$ cat src/rtl/exec_pkg.sv
// exec_pkg
// Shared definitions for the execution-stage writeback scheduler:
//   - functional unit ids and their default latencies
//   - wb_slot_t, one writeback reservation {valid, rd, fmode, unit}
//   - reg_match(), the register-equality rule used by all hazard checks
package exec_pkg;

    localparam int EXEC_UID_W = 3;

    localparam int UNIT_MEM   = 0;
    localparam int UNIT_FADD  = 1;
    localparam int UNIT_FMUL  = 2;
    localparam int UNIT_FDIV  = 3;
    localparam int UNIT_SQRT  = 4;
    localparam int UNIT_FLOOR = 5;
    localparam int UNIT_FTOI  = 6;
    localparam int UNIT_ITOF  = 7;

    // 4-bit latency per unit, unit 0 in the least significant nibble.
    localparam logic [31:0] DEFAULT_UNIT_LAT =
        {4'd2, 4'd1, 4'd2, 4'd6, 4'd11, 4'd4, 4'd4, 4'd1};

    typedef struct packed {
        logic                  valid;
        logic [4:0]            rd;
        logic                  fmode;
        logic [EXEC_UID_W-1:0] unit;
    } wb_slot_t;

    // Same register file and number. Integer r0 is hardwired, so it never
    // creates a dependency.
    function automatic logic reg_match(input logic       fmode_a,
                                       input logic [4:0] no_a,
                                       input logic       fmode_b,
                                       input logic [4:0] no_b);
        return (fmode_a == fmode_b) && (no_a == no_b) &&
               !((fmode_a == 1'b0) && (no_a == 5'd0));
    endfunction

endpackage

$ cat src/rtl/exec_hazard_scan.sv
// exec_hazard_scan
// Scans the reservation slots for the nearest pending write to one source
// operand.
//   slots_i     : reservation array, slot k writes back k cycles from now
//   used_i      : operand is actually read
//   src_no_i    : source register number
//   src_fmode_i : source register file (1 = float)
//   hit_o       : some valid slot matches
//   idx_o       : smallest matching slot index (valid only with hit_o)
module exec_hazard_scan
    import exec_pkg::*;
#(
    parameter int MAX_LAT = 12,
    parameter int IDX_W   = 4
) (
    input  wb_slot_t [MAX_LAT-1:0] slots_i,
    input  logic                   used_i,
    input  logic [4:0]             src_no_i,
    input  logic                   src_fmode_i,
    output logic                   hit_o,
    output logic [IDX_W-1:0]       idx_o
);

    // Walk from the far end so the nearest match overwrites later ones.
    always_comb begin
        hit_o = 1'b0;
        idx_o = '0;
        if (used_i) begin
            for (int k = MAX_LAT - 1; k >= 0; k--) begin
                if (slots_i[k].valid &&
                    reg_match(slots_i[k].fmode, slots_i[k].rd, src_fmode_i, src_no_i)) begin
                    hit_o = 1'b1;
                    idx_o = IDX_W'(k);
                end
            end
        end
    end

endmodule

$ cat src/rtl/exec_wb_scheduler.sv
// exec_wb_scheduler
// Issue-legality and writeback scheduling for fixed-latency functional
// units. A reservation shift register holds every pending write; slot 0 is
// the write happening this cycle. No data passes through this block.
//   clk, rstn              : clock, asynchronous active-low reset
//   flush                  : discard all reservations at the next edge
//   issue_*                : decoded instruction (unit, destination)
//   rs_*, rt_*             : source operands (used, number, file)
//   issue_ready            : combinational acceptance
//   fwd_rs, fwd_rt         : take operand from this cycle's result bus
//   wb_valid/rd/fmode/unit : registered writeback command (slot 0)
//   inflight               : number of valid reservations
module exec_wb_scheduler
    import exec_pkg::*;
#(
    parameter int                     NUM_UNITS = 8,
    parameter int                     UID_W     = 3,
    parameter int                     MAX_LAT   = 12,
    parameter logic [4*NUM_UNITS-1:0] UNIT_LAT  = DEFAULT_UNIT_LAT,
    parameter int                     CNT_W     = 4
) (
    input  logic             clk,
    input  logic             rstn,
    input  logic             flush,
    input  logic             issue_valid,
    input  logic [UID_W-1:0] issue_unit,
    input  logic             issue_wr,
    input  logic [4:0]       issue_rd,
    input  logic             issue_fmode,
    input  logic             rs_used,
    input  logic             rt_used,
    input  logic [4:0]       rs_no,
    input  logic [4:0]       rt_no,
    input  logic             rs_fmode,
    input  logic             rt_fmode,
    output logic             issue_ready,
    output logic             fwd_rs,
    output logic             fwd_rt,
    output logic             wb_valid,
    output logic [4:0]       wb_rd,
    output logic             wb_fmode,
    output logic [UID_W-1:0] wb_unit,
    output logic [CNT_W-1:0] inflight
);

    localparam int IDX_W = (MAX_LAT > 1) ? $clog2(MAX_LAT) : 1;

    if (UID_W != EXEC_UID_W) begin : g_bad_uid_w
        $fatal(1, "exec_wb_scheduler: UID_W must equal the slot unit field width");
    end
    if (NUM_UNITS > (2 ** UID_W)) begin : g_bad_num_units
        $fatal(1, "exec_wb_scheduler: NUM_UNITS does not fit in UID_W");
    end
    if (MAX_LAT >= (2 ** CNT_W)) begin : g_bad_cnt_w
        $fatal(1, "exec_wb_scheduler: CNT_W cannot hold MAX_LAT");
    end
    for (genvar u = 0; u < NUM_UNITS; u++) begin : g_lat_chk
        if ((UNIT_LAT[4*u +: 4] == 4'd0) || (int'(UNIT_LAT[4*u +: 4]) > MAX_LAT)) begin : g_bad_lat
            $fatal(1, "exec_wb_scheduler: unit latency out of range");
        end
    end

    wb_slot_t [MAX_LAT-1:0] slot_q, slot_d;
    logic [CNT_W-1:0]       inflight_q, inflight_d;

    logic             unit_ok;
    logic [3:0]       lat;
    logic             waw_hzd;
    logic             port_hzd;
    logic             raw_hzd;
    logic             rs_hit, rt_hit;
    logic [IDX_W-1:0] rs_idx, rt_idx;
    logic             accept_wr;
    wb_slot_t         new_slot;

    exec_hazard_scan #(.MAX_LAT(MAX_LAT), .IDX_W(IDX_W)) u_scan_rs (
        .slots_i     (slot_q),
        .used_i      (rs_used),
        .src_no_i    (rs_no),
        .src_fmode_i (rs_fmode),
        .hit_o       (rs_hit),
        .idx_o       (rs_idx)
    );

    exec_hazard_scan #(.MAX_LAT(MAX_LAT), .IDX_W(IDX_W)) u_scan_rt (
        .slots_i     (slot_q),
        .used_i      (rt_used),
        .src_no_i    (rt_no),
        .src_fmode_i (rt_fmode),
        .hit_o       (rt_hit),
        .idx_o       (rt_idx)
    );

    // Latency lookup; an out-of-range unit id is a decode error and blocks issue.
    always_comb begin
        unit_ok = 1'b0;
        lat     = 4'd1;
        for (int u = 0; u < NUM_UNITS; u++) begin
            if (issue_unit == UID_W'(u)) begin
                unit_ok = 1'b1;
                lat     = UNIT_LAT[4*u +: 4];
            end
        end
    end

    // WAW includes slot 0. The port check looks at slot[L] because that entry
    // lands in slot[L-1] at the same edge the new reservation would.
    always_comb begin
        waw_hzd  = 1'b0;
        port_hzd = 1'b0;
        if (issue_wr) begin
            for (int k = 0; k < MAX_LAT; k++) begin
                if (slot_q[k].valid) begin
                    if (reg_match(slot_q[k].fmode, slot_q[k].rd, issue_fmode, issue_rd)) begin
                        waw_hzd = 1'b1;
                    end
                    if (int'(lat) == k) begin
                        port_hzd = 1'b1;
                    end
                end
            end
        end
    end

    // Slot 0 is on the result bus this cycle, so it forwards instead of stalling.
    assign raw_hzd = (rs_hit && (rs_idx != '0)) || (rt_hit && (rt_idx != '0));
    assign fwd_rs  = rs_hit && (rs_idx == '0);
    assign fwd_rt  = rt_hit && (rt_idx == '0);

    assign issue_ready = ~flush & unit_ok & ~raw_hzd & ~waw_hzd & ~port_hzd;
    assign accept_wr   = issue_valid & issue_ready & issue_wr;

    always_comb begin
        new_slot       = '0;
        new_slot.valid = 1'b1;
        new_slot.rd    = issue_rd;
        new_slot.fmode = issue_fmode;
        new_slot.unit  = issue_unit;
    end

    always_comb begin
        slot_d = '0;
        for (int k = 0; k < MAX_LAT - 1; k++) begin
            slot_d[k] = slot_q[k+1];
        end
        if (accept_wr) begin
            for (int k = 0; k < MAX_LAT; k++) begin
                if (int'(lat) - 1 == k) begin
                    slot_d[k] = new_slot;
                end
            end
        end
        if (flush) begin
            slot_d = '0;
        end
    end

    always_comb begin
        inflight_d = inflight_q;
        case ({accept_wr, slot_q[0].valid})
            2'b10:   inflight_d = inflight_q + CNT_W'(1);
            2'b01:   inflight_d = inflight_q - CNT_W'(1);
            default: inflight_d = inflight_q;
        endcase
        if (flush) begin
            inflight_d = '0;
        end
    end

    always_ff @(posedge clk or negedge rstn) begin
        if (!rstn) begin
            slot_q     <= '0;
            inflight_q <= '0;
        end else begin
            slot_q     <= slot_d;
            inflight_q <= inflight_d;
        end
    end

    assign wb_valid = slot_q[0].valid;
    assign wb_rd    = slot_q[0].rd;
    assign wb_fmode = slot_q[0].fmode;
    assign wb_unit  = slot_q[0].unit;
    assign inflight = inflight_q;

endmodule

$ cat config.mk
export PLATFORM = asap7
export DESIGN_NAME = exec_wb_scheduler
export DESIGN_NICKNAME = d
export VERILOG_FILES = /design/src/rtl/exec_pkg.sv /design/src/rtl/exec_hazard_scan.sv /design/src/rtl/exec_wb_scheduler.sv
export SDC_FILE = /design/constraint.sdc
export NUM_CORES = 1
export LEC_CHECK = 0
export BUFFER_PORTS_ARGS = -buffer_cell BUFx2_ASAP7_75t_R
export CAP_MARGIN = 10
export CORE_MARGIN = 0.5
export CORE_UTILIZATION = 45
export CORNER = TC
export CTS_CLUSTER_SIZE = 30
export DETAILED_ROUTE_END_ITERATION = 7
export GPL_ROUTABILITY_DRIVEN = 0
export GPL_TIMING_DRIVEN = 0
export SLEW_MARGIN = 20
export SYNTH_ARGS = -nofsm -noshare
export SYNTH_HDL_FRONTEND = slang
export SYNTH_SLANG_ARGS = --single-unit
$ cat constraint.sdc
# times in ps, capacitances in fF
create_clock -name clk -period 950 [get_ports clk]
set_input_delay 95 -clock clk [delete_from_list [all_inputs] [get_ports clk]]
set_output_delay 95 -clock clk [all_outputs]
set_load 1 [all_outputs]
### Word-level counts from Yosys, hierarchy flattened

Index checks and enable logic that the tools add are counted.

| operators by class | value |
|---|---|
| reduce and logical (&&, ||, !) cells | 145 |
| equal/unequal tests | 103 |
| shift-type cells | 0 |
| add/sub/neg operators | 3 |
| divide/modulo/power cells | 0 |
| order comparisons | 0 |
| bitwise logic cells | 22 |
| $mul | 0 |
| mux-type cells | 143 |

Operators with widths:

| operator | count |
|---|---|
| two-way mux 120 bit | 2 |
| == test 5 bit | 36 |
| two-way mux 4 bit | 33 |
| two-way mux 10 bit | 12 |
| logical AND 1 bit | 112 |
| two-way mux 1 bit | 94 |
| logical NOT 5 bit | 12 |
| == test 1 bit | 36 |
| == test 4 bit (second input constant) | 8 |
| logical NOT 32 bit | 1 |
| == test 5 x 4 -> 1 bit (second input constant) | 4 |
| == test 5 bit (second input constant) | 4 |
| inverter 1 bit | 16 |
| == test 3 bit (second input constant) | 4 |
| logical NOT 1 bit | 12 |
| logical NOT 4 bit | 3 |
| == test 5 x 3 -> 1 bit (second input constant) | 2 |
| == test 4 x 3 -> 1 bit (second input constant) | 2 |
| case mux 4 bit (2 select lines) | 1 |
| nonzero test 4 bit | 2 |
| AND 1 bit | 6 |
| == test 3 x 2 -> 1 bit (second input constant) | 2 |
| == test 5 x 2 -> 1 bit (second input constant) | 1 |
| subtractor 4 x 1 -> 5 bit (second input constant) | 1 |
| 10 further kinds | 10 |

| word-level totals | value |
|---|---|
| register bits | 124 |
| memory bits (writable) | 0 |
| memories | 0 |
| latch bits | 0 |
| output and inout port bits | 17 |
| memory bits (read-only) | 0 |

### Longest topological paths before layout

Gate-level depths: netlist of run 1.

| depth | value |
|---|---|
| word-level depth | 46 |
| gate-level depth with buffers | 16 |
| depth with buffers taken out | 13 |

### By module

From an unflattened synthesis of run 1, not the netlist that was laid out.

| unflattened totals | value |
|---|---|
| cell total of the unflattened synthesis | 902 |
| area, all modules | 123.055 µm² |

Modules (own cells, without submodules):

| module | times used | area an instance (µm²) | seq. area each (µm²) | cells an instance |
|---|---|---|---|---|
| exec_wb_scheduler | 1 | 80.540 | 38.666 | 548 |
| exec_hazard_scan | 2 | 21.258 | 0.000 | 177 |

### Worst setup path after synthesis of run 1

OpenSTA, ideal clock, no wires.

| timing path | value |
|---|---|
| path type | input port to flip-flop |
| from | in issue_rd[0] |
| to | reg inflight_q[2], in the netlist inflight[2] |
| required time | 931.2 ps |
| slack | 459.4 ps |
| cell stages on the path | 16 |
| library setup time | 18.8 ps |
| data arrival time | 471.8 ps |
| buffers on the path | 3 |
| path through | BUFx6f > BUFx6f > XOR2x2 > AND4x1 > AND4x1 > OR4x1 > OA31x2 > OR4x1 > BUFx6f > NOR2x1 > OR2x2 > FAx1 > INVx1 > OR4x1 > AOI21x1 > OA21x2 |

| between the ends | value |
|---|---|
| cells in the longest elaborated chain, start to end | 41 |
| elaborated cells between the ends (all ways) | 76 |
| those cells by class | eq/ne: 14; mux: 32; bitwise: 5; reduce/logical: 25 |

Ends and longest elaborated chain:

| item | line | text |
|---|---|---|
| from (decl) | exec_wb_scheduler.sv:28 | `input logic [4:0] issue_rd,` |
| == test 5 bit | exec_pkg.sv:36 | `return (fmode_a == fmode_b) && (no_a == no_b) &&` |
| logical AND 1 bit (2 in a row) | exec_pkg.sv:36 |  |
| two-way mux 1 bit | exec_wb_scheduler.sv:114 | `if (reg_match(slot_q[k].fmode, slot_q[k].rd, issue_fmode, issue_rd)) begin` |
| two-way mux 1 bit | exec_wb_scheduler.sv:113 | `if (slot_q[k].valid) begin` |
| two-way mux 1 bit | exec_wb_scheduler.sv:111 | `if (issue_wr) begin` |
| two-way mux 1 bit | exec_wb_scheduler.sv:114 |  |
| two-way mux 1 bit | exec_wb_scheduler.sv:113 |  |
| two-way mux 1 bit | exec_wb_scheduler.sv:111 |  |
| [22 not listed] | n/a |  |
| two-way mux 1 bit * | exec_wb_scheduler.sv:113 |  |
| two-way mux 1 bit * | exec_wb_scheduler.sv:111 |  |
| inverter 1 bit * | exec_wb_scheduler.sv:130 | `assign issue_ready = ~flush & unit_ok & ~raw_hzd & ~waw_hzd & ~port_hzd;` |
| AND 1 bit * (2 in a row) | exec_wb_scheduler.sv:130 |  |
| AND 1 bit * (2 in a row) | exec_wb_scheduler.sv:131 | `assign accept_wr = issue_valid & issue_ready & issue_wr;` |
| == test 2 x 1 -> 1 bit or == test 2 bit (tied branches) | exec_wb_scheduler.sv:160 | `case ({accept_wr, slot_q[0].valid})` |
| case mux 4 bit (2 select lines) | exec_wb_scheduler.sv:160 |  |
| two-way mux 4 bit | exec_wb_scheduler.sv:165 | `if (flush) begin` |
| to (signal assigned) | exec_wb_scheduler.sv:176 | `inflight_q <= inflight_d;` |
| to (decl) | exec_wb_scheduler.sv:64 | `logic [CNT_W-1:0] inflight_q, inflight_d;` |

Every way passes the cells marked *; elsewhere a longest branch is shown, timed or not. The select of a mux whose other input is x is not followed.
A chain may end at the register's enable or synchronous reset.

### Worst setup path in the final report of run 1

| timing path | value |
|---|---|
| from | reg slot_q, in the netlist wb_rd[2] |
| to | out issue_ready |

| between the ends | value |
|---|---|
| cells in the longest elaborated chain, start to end | 37 |
| elaborated cells between the ends (all ways) | 62 |
| those cells by class | eq/ne: 3; mux: 38; bitwise: 5; reduce/logical: 16 |

Ends and longest elaborated chain:

| item | line | text |
|---|---|---|
| from (decl) | exec_wb_scheduler.sv:63 | `wb_slot_t [MAX_LAT-1:0] slot_q, slot_d;` |
| from (signal assigned) | exec_wb_scheduler.sv:175 | `slot_q <= slot_d;` |
| logical NOT 5 bit | exec_pkg.sv:37 | `!((fmode_a == 1'b0) && (no_a == 5'd0));` |
| logical AND 1 bit | exec_pkg.sv:37 |  |
| logical NOT 1 bit | exec_pkg.sv:37 |  |
| logical AND 1 bit | exec_pkg.sv:36 |  |
| two-way mux 1 bit | exec_wb_scheduler.sv:114 |  |
| two-way mux 1 bit | exec_wb_scheduler.sv:113 |  |
| two-way mux 1 bit | exec_wb_scheduler.sv:111 |  |
| two-way mux 1 bit | exec_wb_scheduler.sv:114 |  |
| [20 not listed] | n/a |  |
| two-way mux 1 bit | exec_wb_scheduler.sv:113 |  |
| two-way mux 1 bit | exec_wb_scheduler.sv:114 |  |
| two-way mux 1 bit | exec_wb_scheduler.sv:113 |  |
| two-way mux 1 bit | exec_wb_scheduler.sv:114 |  |
| two-way mux 1 bit | exec_wb_scheduler.sv:113 |  |
| two-way mux 1 bit | exec_wb_scheduler.sv:111 |  |
| inverter 1 bit | exec_wb_scheduler.sv:130 |  |
| AND 1 bit * (2 in a row) | exec_wb_scheduler.sv:130 |  |
| to (decl) | exec_wb_scheduler.sv:36 | `output logic issue_ready,` |

Marked as above.

==> results of run 1 <==
==> report_power, final <==
part	switching, uW	total [uW]	internal (uW)
registers	1.62	72.3	70.6
logic	25.5	51.9	26.3
clock network	43.4	70.9	27.5
==> critical path: cells and delay by family (launching register included) <==
kind,cells,cell delay [ps]
compound gates,1,26
xor+xnor,1,33
buf+inv,3,58
flops,1,91
simple gates,4,157
==> stage by stage <==
stage	std cells	total power [uW]	hold WS [ps]	util [%]
after floorplan	779	115	49.4	-
after global placement	925	124	49.7	50.5
after detailed placement	927	126	50.1	50.9
after CTS	943	196	24.1	51.6
after global routing	943	202	21.0	51.6
final	943	195	24.7	51.6
==> how the worst max path moves through the flow <==
stage,to,start,slack (ps)
2_1_floorplan,inflight[2],issue_rd[0],459
3_3_place_gp,inflight[2],rt_no[4],399
3_5_place_dp,inflight[2],rt_no[4],396
4_1_cts,issue_ready,wb_rd[2],416
5_1_grt,issue_ready,wb_rd[2],402
6_report,issue_ready,wb_rd[2],417
==> registers in the layout, indices dropped and copies added (netlist names) <==
signal,flops
slot_q,88
wb_rd,5
wb_fmode,1
wb_valid,1
wb_unit,3
inflight,4
==> area by class of cell <==
| type | count | area (um2) |
|---|---|---|
| buffer | 59 | 6.08 |
| clock buffer | 12 | 1.34 |
| clock inverter | 4 | 0.365 |
| fill | 1153 | 112 |
| inverter | 32 | 1.40 |
| multi-input combinational | 483 | 60.7 |
| sequential | 102 | 38.7 |
| tap | 112 | 3.27 |
| tie | 103 | 4.51 |
| timing repair buffer | 36 | 3.38 |
==> placed cells by master, fill, tap and decap left out, types with 8 or more instances in the layout <==
master / synthesis / final
AND4x1: 76 / 76
NOR2x1: 58 / 58
OA211x2: 28 / 28
TIEHIx1: 1 / 102
BUFx4: 0 / 10
DFFASRHQNx1: 102 / 102
INVx1: 32 / 32
BUFx6f: 13 / 13
BUFx3: 15 / 15
AND2x2: 20 / 20
XOR2x2: 183 / 183
OR4x1: 16 / 16
BUFx2: 27 / 61
XNOR2x1: 8 / 8
NAND2x1: 26 / 26
AOI21x1: 22 / 22
==> kinds of logic (layout without fill, tap and decap cells) <==
logic type / after synthesis / count (layout) / synth area share (%)
AO/OA/AOI/OAI: 70 / 70 / 7.87
flip-flops: 102 / 102 / 36.2
buffers and inverters: 91 / 143 / 7.00
other: 2 / 103 / 0.0818
AND/OR/NAND/NOR: 216 / 216 / 19.2
XOR/XNOR: 196 / 196 / 29.5
adder cells (fa/ha/maj): 1 / 1 / 0.191
==> per-layer routing <==
| metal | vias up | share of wire, % | wire length [um] |
|---|---|---|---|
| M4 | 53 | 8.2 | 199 |
| M7 | - | 0 | 0 |
| M2 | 3972 | 41 | 990 |
| M1 | 2429 | - | - |
| M5 | 0 | 2.0 | 48 |
| M3 | 411 | 49 | 1180 |
| M6 | 0 | 0 | 0 |
==> metrics.md, run 1 <==
| Metric | Value |
|---|---|
| FF-to-FF Start | wb_rd[2] |
| First-pass GRT wire length | 3.65 mm |
| Max cap viols | 0 |
| Final setup fails | 0 |
| Initial Util | a little under half |
| Core ar. | between 200 and 250 um2 |
| DR WL/cell | ~2.6 um |
| Port-buffer cells | 34 |
| Most common cell in the synthesized netlist | XOR2x2 |
| I/O Pins | 45 |
| Worst Reg-to-Reg Cells | 14 |
| TritonCTS clock tree | built |
| GRT busiest layer | M2 |
| Final WL | about 2.4 mm |
| Row count | between 50 and 60 |
| RR Endpoint | inflight[2] |
| Via count | just under 7000 |
| Total track usage | 11.3% |
| Clk slew on worst S/H paths | ~34 ps |
| # diodes | 0 |
| Total Neg Setup Slack | 0 ps |
| Slowest stage cell on the critical path | DFFASRHQNx1 |
| Post-placement cell area | around 120 um2 |
| Setup ws final | 417 ps |
| CTS max path bufs | 2 |
| Share of cells above drive strength 1 | 43.7% |
| DIE AREA | 269 um2 |
| Worst-path cell chain | XNOR2x1 > OR4x1 > OR4x1 > AND2x2 > OA31x2 > OR4x1 > BUFx6f > INVx1 > BUFx2 |
| Vias in the first global route | 6303 |
| Global-route M3 utilization | around 22% |
| Final HPWL DP | roughly 1.8 mm |
| Worst slack, placed | ~400 ps |
| Die Y | between 15 and 20 um |
| Max VDD drop | approximately 1 mV |
| Seq/Total Area, Yosys | between 30% and 40% |
| CP Launch Type | flip-flop |
| Pwr Density | ~1600 nW/um2 |
| Nets | 855 |
| Netlist cell types | 31 |
| Rel. slew slack | between 70% and 80% |
| FF+latch count, synth | 102 |
| Syn Area/Cell | between 0.15 and 0.2 um2 |
| Crit path DAT | ~440 ps |
| Required @ worst endpoint | about 860 ps |
| Hold Path Class | primary input to async pin |
| Slew Viols, Final | 0 |
| CTS Root Cell | BUFx4 |
| Setup crit end kind | output pin |
| Clk sinks | slightly above 100 |
| M2 GRT Util | approximately 28% |
| Postcts setup bufs | 0 |
| Critical path type | flip-flop to output pin |
| Post-synth top flop | DFFASRHQNx1 |
| Synth-to-Final Area Change | 11.9% |
| Worst-path maximum fanout | 10 |
| Fin crit share | between 50% and 60% |
| Resize count post-CTS | 0 |
| Post-Syn Instances | slightly below 700 |
| Status | complete, no violations |
| Total gr overflow | 0 |
| CTS H-tree depth | 3 |
| Worst reg-to-reg setup slack | between 400 and 500 ps |
| CP max stage delay | 91 ps |
| Syn Std Cell Area | around 110 um2 |
| RSZ-0062 raised after global routing | no |
| 1st-pass router iterations | 4 |
| Largest net degree at the start of global routing | 47 |
| Hold Violations, Final | 0 |
| Post-route ant nets | 0 |
| Layout Skew | between 6 and 7 ps |
| Area leader, netlist | DFFASRHQNx1 |
| Highest Clock Rate | roughly 1900 MHz |
| Cts hold-fix bufs | 0 |
| Post-Layout Inst Area | around 120 um2 |
| DR iter-0 viols | 225 |
| Leak | 0.0850 uW |
| Residual DRC count | 0 |
| Vias per cell | 7.28 |
| CTS buffer count | 9 |
| Synth warn | 1 |
| Minimum clock period | between 500 and 600 ps |
| Most common cell on crit path | OR4x1 |
| Die Span X | 16.4 um |
| Synth cell count leaders | XOR2x2 (183), DFFASRHQNx1 (102), AND4x1 (76), NOR2x1 (58), INVx1 (32) |
| FFs w/ async S/R, synth | 100% |
| Worst skew pair latency | 69 ps |
| Transition time at the pin with the least slew margin | between 80 and 90 ps |
| Synth top area share | 36.2% |
| Synth top area cells | DFFASRHQNx1 (36%), XOR2x2 (27%), AND4x1 (7.3%) |
| M4 usage | around 2.7% |
Power figures use the tool's default switching activity.
==> run 2, diff against run 1 <==
--- a/config.mk
+++ b/config.mk
@@ -14,6 +14,7 @@
 export DETAILED_ROUTE_END_ITERATION = 7
 export GPL_ROUTABILITY_DRIVEN = 0
 export GPL_TIMING_DRIVEN = 0
+export PLACE_DENSITY = 0.66
 export SLEW_MARGIN = 20
 export SYNTH_ARGS = -nofsm -noshare
 export SYNTH_HDL_FRONTEND = slang
==> constraint.sdc (replaced) <==
# times in ps, capacitances in fF
create_clock -name clk -period 480 [get_ports clk]
set_input_delay 48 -clock clk [delete_from_list [all_inputs] [get_ports clk]]
set_output_delay 48 -clock clk [all_outputs]
set_load 1 [all_outputs]
==> metrics.md, run 2 (synthesis results as in run 1) <==
| Metric | Value |
|---|---|
| # diodes | 0 |
| CP Launch Type | flip-flop |
| TritonCTS clock tree | built |
| First-pass GRT wire length | approximately 3.5 mm |
| Worst-path maximum fanout | 10 |
| Nets | between 800 and 900 |
| Post-route ant nets | 0 |
| Final setup fails | 9 |
| Share of cells above drive strength 1 | a little under half |
| Fin crit share | 101% |
| Post-Layout Inst Area | ~120 um2 |
| DR WL/cell | about 2.4 um |
| CTS max path bufs | 2 |
| DR WL M4 | ~220 um |
| Worst hold margin | ~11 ps |
| Die Span X | 16.4 um |
| Commonest cells after routing, fill and taps aside | XOR2x2 (183), DFFASRHQNx1 (102), TIEHIx1 (102) |
| Core ar. | between 200 and 250 um2 |
| Crit path DAT | 546 ps |
| Filler cells | between 1000 and 1500 |
| CTS buffer count | 9 |
| Commonest non-fill, non-tap cell in the layout | XOR2x2 |
| Transition time at the pin with the least slew margin | 78.8 ps |
| Status | complete, but fails checks |
| CTS Root Cell | BUFx4 |
| Setup crit end kind | flip-flop |
| Vias per cell | 7.13 |
| Slew Viols, Final | 0 |
| DIE AREA | about 270 um2 |
| DR iter-0 viols | about 160 |
| Initial Util | 46.1% |
| Routed M2 length | ~940 um |
| Pwr Density | 3170 nW/um2 |
| Largest net degree at the start of global routing | 48 |
| Final HPWL DP | approximately 1.7 mm |
| Total track usage | between 10% and 20% |
| Max reg flops | between 80 and 90 |
| 1st-pass router iterations | 4 |
| DR WL M3 | around 1.2 mm |
| Clk sinks | about 100 |
| Final WL | 2.36 mm |
| Minimum clock period | roughly 480 ps |
| Layout Skew | about 7.8 ps |
| I/O Pins | 45 |
| Clk slew on worst S/H paths | about 32 ps |
| Synth-to-Final Area Change | 14.9% |
| Die Y | about 16 um |
| Row count | 56 |
| Non-Filler Instances | 971 |
| Highest Clock Rate | around 2100 MHz |
| Critical path type | flip-flop to flip-flop |
| Via count | around 7000 |
| Setup ws final | -2.78 ps |
| Worst skew pair latency | between 70 and 80 ps |
| Largest register by flop count | slot_q |
| Leak | 0.0919 uW |
| RSZ-0062 raised after global routing | yes |
| Max VDD drop | between 1.5 and 2 mV |
| Hold Violations, Final | 0 |
| Required @ worst endpoint | roughly 540 ps |
| Vias in the first global route | approximately 6000 |
| Port-buffer cells | 34 |
| CTS H-tree depth | 3 |
| Violated checks | setup timing |
| Multi-input gate area | ~60 um2 |
| Storage cell area | 38.7 um2 |
| Total gr overflow | 0 |
| End-of-flow core utilization | between 50% and 60% |
| Max cap viols | 0 |
| Inst Count DP | 927 |
| Rel. slew slack | around three quarters |
| Hold Path Class | primary input to flip-flop |
| Residual DRC count | 0 |
| Post-placement cell area | 118 um2 |
## run 2: cell types whose count changed in the layout (fill, tap and decap cells not counted), sizes merged
cell / previous run / this run
INV: 36 / 38
BUF: 107 / 133
## run 2: layout make-up
class	count	share of cell area, %
Multi-Input combinational cell	483	49.5
Clock buffer	10	0.890
Inverter	32	1.15
Sequential cell	102	31.5
Tie cell	103	3.67
Tap cell	112	2.66
Clock inverter	6	0.534
Buffer	59	5.05
Timing Repair Buffer	64	5.07
## run 2: what timing repair did
item / 4_1_cts / 5_1_grt
endpoints found under the setup margin: 3 / 11
hold buffers: 2 / 0
setup buffers: 20 / 6
endpoints found under the hold margin: 11 / 0
gates resized for setup: 3 / 2
pin swaps: 17 / 12
## run 2: worst paths after layout
kind / end / cells past startpoint / slack [ps] / start
worst min-delay path: wb_unit[1] / 3 / 11 / issue_unit[1]
worst max register to register: slot_q[35] / 14 / -3 / wb_fmode
max in group asynchronous: slot_q[83] / 3 / 425 / rstn
worst min register to register: slot_q[92] / 1 / 43 / slot_q[102]
min in group asynchronous: slot_q[43] / 3 / 16 / rstn
worst max-delay path: slot_q[35] / 14 / -3 / wb_fmode
## run 2: worst max-delay path, stage by stage (launching register included)
cell and delay, ps:
DFFASRHQNx1 78, BUFx6f 28, AND4x1 20, AO21x1 25, OR4x1 43, AND2x2 25, OA31x2 26, OR4x1 49
BUFx6f 25, BUFx6f 18, BUFx6f 17, OR4x1 38, BUFx6f 26, BUFx12f 22, OA211x2 31
## run 2: metal layers
metal	vias up	global-route usage, %	share of wire [%]
M1	2487	-	-
M2	3976	27.4	40
M3	416	21.4	49
M4	41	2.38	9.3
M5	0	2.17	1.7
M6	0	0	0
M7	-	0	0
## run 2: where the power goes
group	total, uW	internal [uW]	switching, uW
Combinational	106	54.6	50.9
Clock	142	49.5	92.1
Sequential	143	140	2.92
Total	390	244	146
## run 2: per-stage QoR
step / TNS (ps) / power (uW) / setup WS, ps
floorplan: 0 / 228 / 10.9
global placement: -33.2 / 246 / -23.0
detailed placement: -36.3 / 249 / -23.3
CTS: -1.87 / 391 / -1.30
global route: -138 / 404 / -14.6
finish: -19.4 / 390 / -2.78
==> run 3, diff against run 2 <==
--- a/config.mk
+++ b/config.mk
@@ -7,7 +7,7 @@
 export LEC_CHECK = 0
 export BUFFER_PORTS_ARGS = -buffer_cell BUFx2_ASAP7_75t_R
 export CAP_MARGIN = 10
-export CORE_MARGIN = 0.5
+export CORE_MARGIN = 1
 export CORE_UTILIZATION = 45
 export CORNER = TC
 export CTS_CLUSTER_SIZE = 30
==> metrics.md, run 3 (synthesis results as in run 1) <==
| Metric | Value |
|---|---|
| Status | complete, no violations |
| Inst Count DP | between 900 and 1000 |
| CTS Root Cell | BUFx4 |
| Port-buffer cells | 34 |
| First-pass GRT wire length | roughly 3.6 mm |
| CP Launch Type | flip-flop |
| CP max stage delay | 65 ps |
| Worst-path maximum fanout | 5 |
| # diodes | 0 |
| Max cap viols | 0 |
| Part of the power in registers | 36.6% |
| Pwr Density | between 3000 and 4000 nW/um2 |
| Final HPWL DP | ~1.7 mm |
| Core ar. | between 200 and 250 um2 |
| CTS H-tree depth | 3 |
| Initial Util | between 40 and 50% |
| FF-to-FF Start | wb_rd[2] |
| 1st-pass router iterations | 4 |
| Vias per cell | between 7 and 8 |
| I/O Pins | 45 |
| Final setup fails | 0 |
| CTS max path bufs | 2 |
| Clock Power Share | a little over a third |
| Clk slew on worst S/H paths | between 30 and 40 ps |
| Synth-to-Final Area Change | 14.3% |
| Via count | ~7000 |
| Post-placement cell area | ~120 um2 |
| DR iter-0 viols | about 180 |
| Commonest non-fill, non-tap cell in the layout | XOR2x2 |
| Post-Layout Inst Area | between 100 and 150 um2 |
| Hold Path Class | primary input to flip-flop |
| Clk sinks | 102 |
| Hold Path Cell Cnt | 3 |
| Commonest cells after routing, fill and taps aside | XOR2x2 (183), DFFASRHQNx1 (102), TIEHIx1 (102) |
| Slowest stage cell on the critical path | DFFASRHQNx1 |
| Total gr overflow | 0 |
| Non-Filler Instances | about 970 |
| Nets | roughly 900 |
| Worst Reg-to-Reg Cells | 15 |
| Total power | slightly below 400 uW |
| Max VDD drop | between 1.5 and 2 mV |
| Most common cell on crit path | OR4x1 |
| RSZ-0062 raised after global routing | yes |
| Largest net degree at the start of global routing | 47 |
| Vias in the first global route | slightly above 6000 |
| Setup crit end kind | flip-flop |
| Required @ worst endpoint | between 500 and 600 ps |
| Comb pwr share | a little over a quarter |
| CTS buffer count | 9 |
| Worst-path cell chain | BUFx6f > XNOR2x1 > OR4x1 > OR4x1 > AND2x2 > OA31x2 > OR4x1 > BUFx6f > NOR2x2 > OR2x2 > FAx1 > INVx1 > OR4x1 > AND3x1 > OA21x2 |
| Filler cells | about 1200 |
| Worst reg-to-reg setup slack | 5 ps |
| Row count | between 50 and 60 |
| Minimum clock period | between 400 and 500 ps |
| Share of cells above drive strength 1 | around 46% |
| DIE AREA | roughly 300 um2 |
| Fin crit share | between 90% and 100% |
| Largest register by flop count | slot_q |
| Slew Viols, Final | 0 |
| Final WL | 2.41 mm |
| TritonCTS clock tree | built |
| Residual DRC count | 0 |
| NetSw | 147 uW |
| Total track usage | ~9.8% |
| Leak | 0.0901 uW |
| Highest Clock Rate | roughly 2100 MHz |
| Crit path DAT | approximately 530 ps |
| Die Y | between 15 and 20 um |
| Post-route ant nets | 0 |
| RR Endpoint | inflight[2] |
| Layout Skew | approximately 7.1 ps |
| DR WL/cell | between 2 and 2.5 um |
| Switching portion of total power | between 30% and 40% |
| Total Neg Setup Slack | 0 ps |
| Worst Min Path Start | issue_unit[1] |
| Worst skew pair latency | around 71 ps |
| Critical path type | flip-flop to flip-flop |
| Hold Violations, Final | 0 |
| Power Internal | approximately 240 uW |
| Die Span X | about 17 um |
| Transition time at the pin with the least slew margin | 96.7 ps |
| Hold Path End | wb_unit[2] |
| Rel. slew slack | about 70% |
| Max reg flops | 88 |
| Worst hold margin | between 10 and 15 ps |
run 3: cell count changes in the layout (fill, tap and decap cells not counted), sizes merged:
cell  previous run  this run
BUF            133       131
run 3: final cells by class:
class | instances | area (um2) | share of cell area [%]
multi-input combinational | 483 | 60.7 | 49.7
clock buffer | 10 | 1.09 | 0.895
inverter | 32 | 1.41 | 1.16
tie | 103 | 4.51 | 3.69
clock inverter | 6 | 0.656 | 0.537
tap | 112 | 3.27 | 2.67
buffer | 59 | 6.08 | 4.98
timing repair buffer | 62 | 5.76 | 4.71
sequential | 102 | 38.7 | 31.7
run 3: metal layers:
metal	track usage, %	routed length [um]	vias up
M7	0	0	-
M6	0	0	0
M5	1.74	38	0
M4	2.09	224	42
M3	19.7	1190	419
M2	24.3	960	4033
M1	-	-	2480
run 3: how the worst max path moves through the flow:
stage / start / to / slack (ps) / cells after the start
2_1_floorplan: wb_rd[2] / inflight[2] / 11 / 14
3_3_place_gp: rt_no[4] / inflight[2] / -24 / 16
3_5_place_dp: rt_fmode / inflight[2] / -23 / 16
4_1_cts: wb_rd[3] / inflight[2] / 0.2 / 15
5_1_grt: wb_rd[0] / issue_ready / -7 / 11
6_report: wb_rd[2] / inflight[2] / 5 / 15
run 3: critical path, delay by kind of cell, from the launching register on:
family	cells	cell delay (ps)
AO/OA/AOI/OAI	2	48
XOR/XNOR	1	21
adder cells (fa/ha/maj)	1	22
buffers and inverters	3	65
flip-flops	1	65
AND/OR/NAND/NOR	8	234
run 3: timing repair:
item | in CTS | in global routing
resized for setup | 1 | 2
hold buffers | 2 | 0
pin swaps | 6 | 12
hold endpoints to repair | 11 | 0
setup endpoints to repair | 3 | 4
setup buffers | 18 | 6
run 3: power by group through the flow:
stage / Combinational, uW / Sequential (uW) / Clock [uW]
after floorplan: 80.7 / 148 / 0
after global placement: 98.4 / 148 / 0
after detailed placement: 101 / 148 / 0
after CTS: 104 / 143 / 145
after global routing: 109 / 143 / 152
final: 105 / 143 / 142
run 3: metrics by stage:
step | setup WS (ps) | util (%)
2_1_floorplan | 10.9 | -
3_3_place_gp | -23.5 | 50.5
3_5_place_dp | -23.4 | 50.9
4_1_cts | 0.213 | 52.4
5_1_grt | -6.87 | 52.7
6_report | 5.32 | 52.7
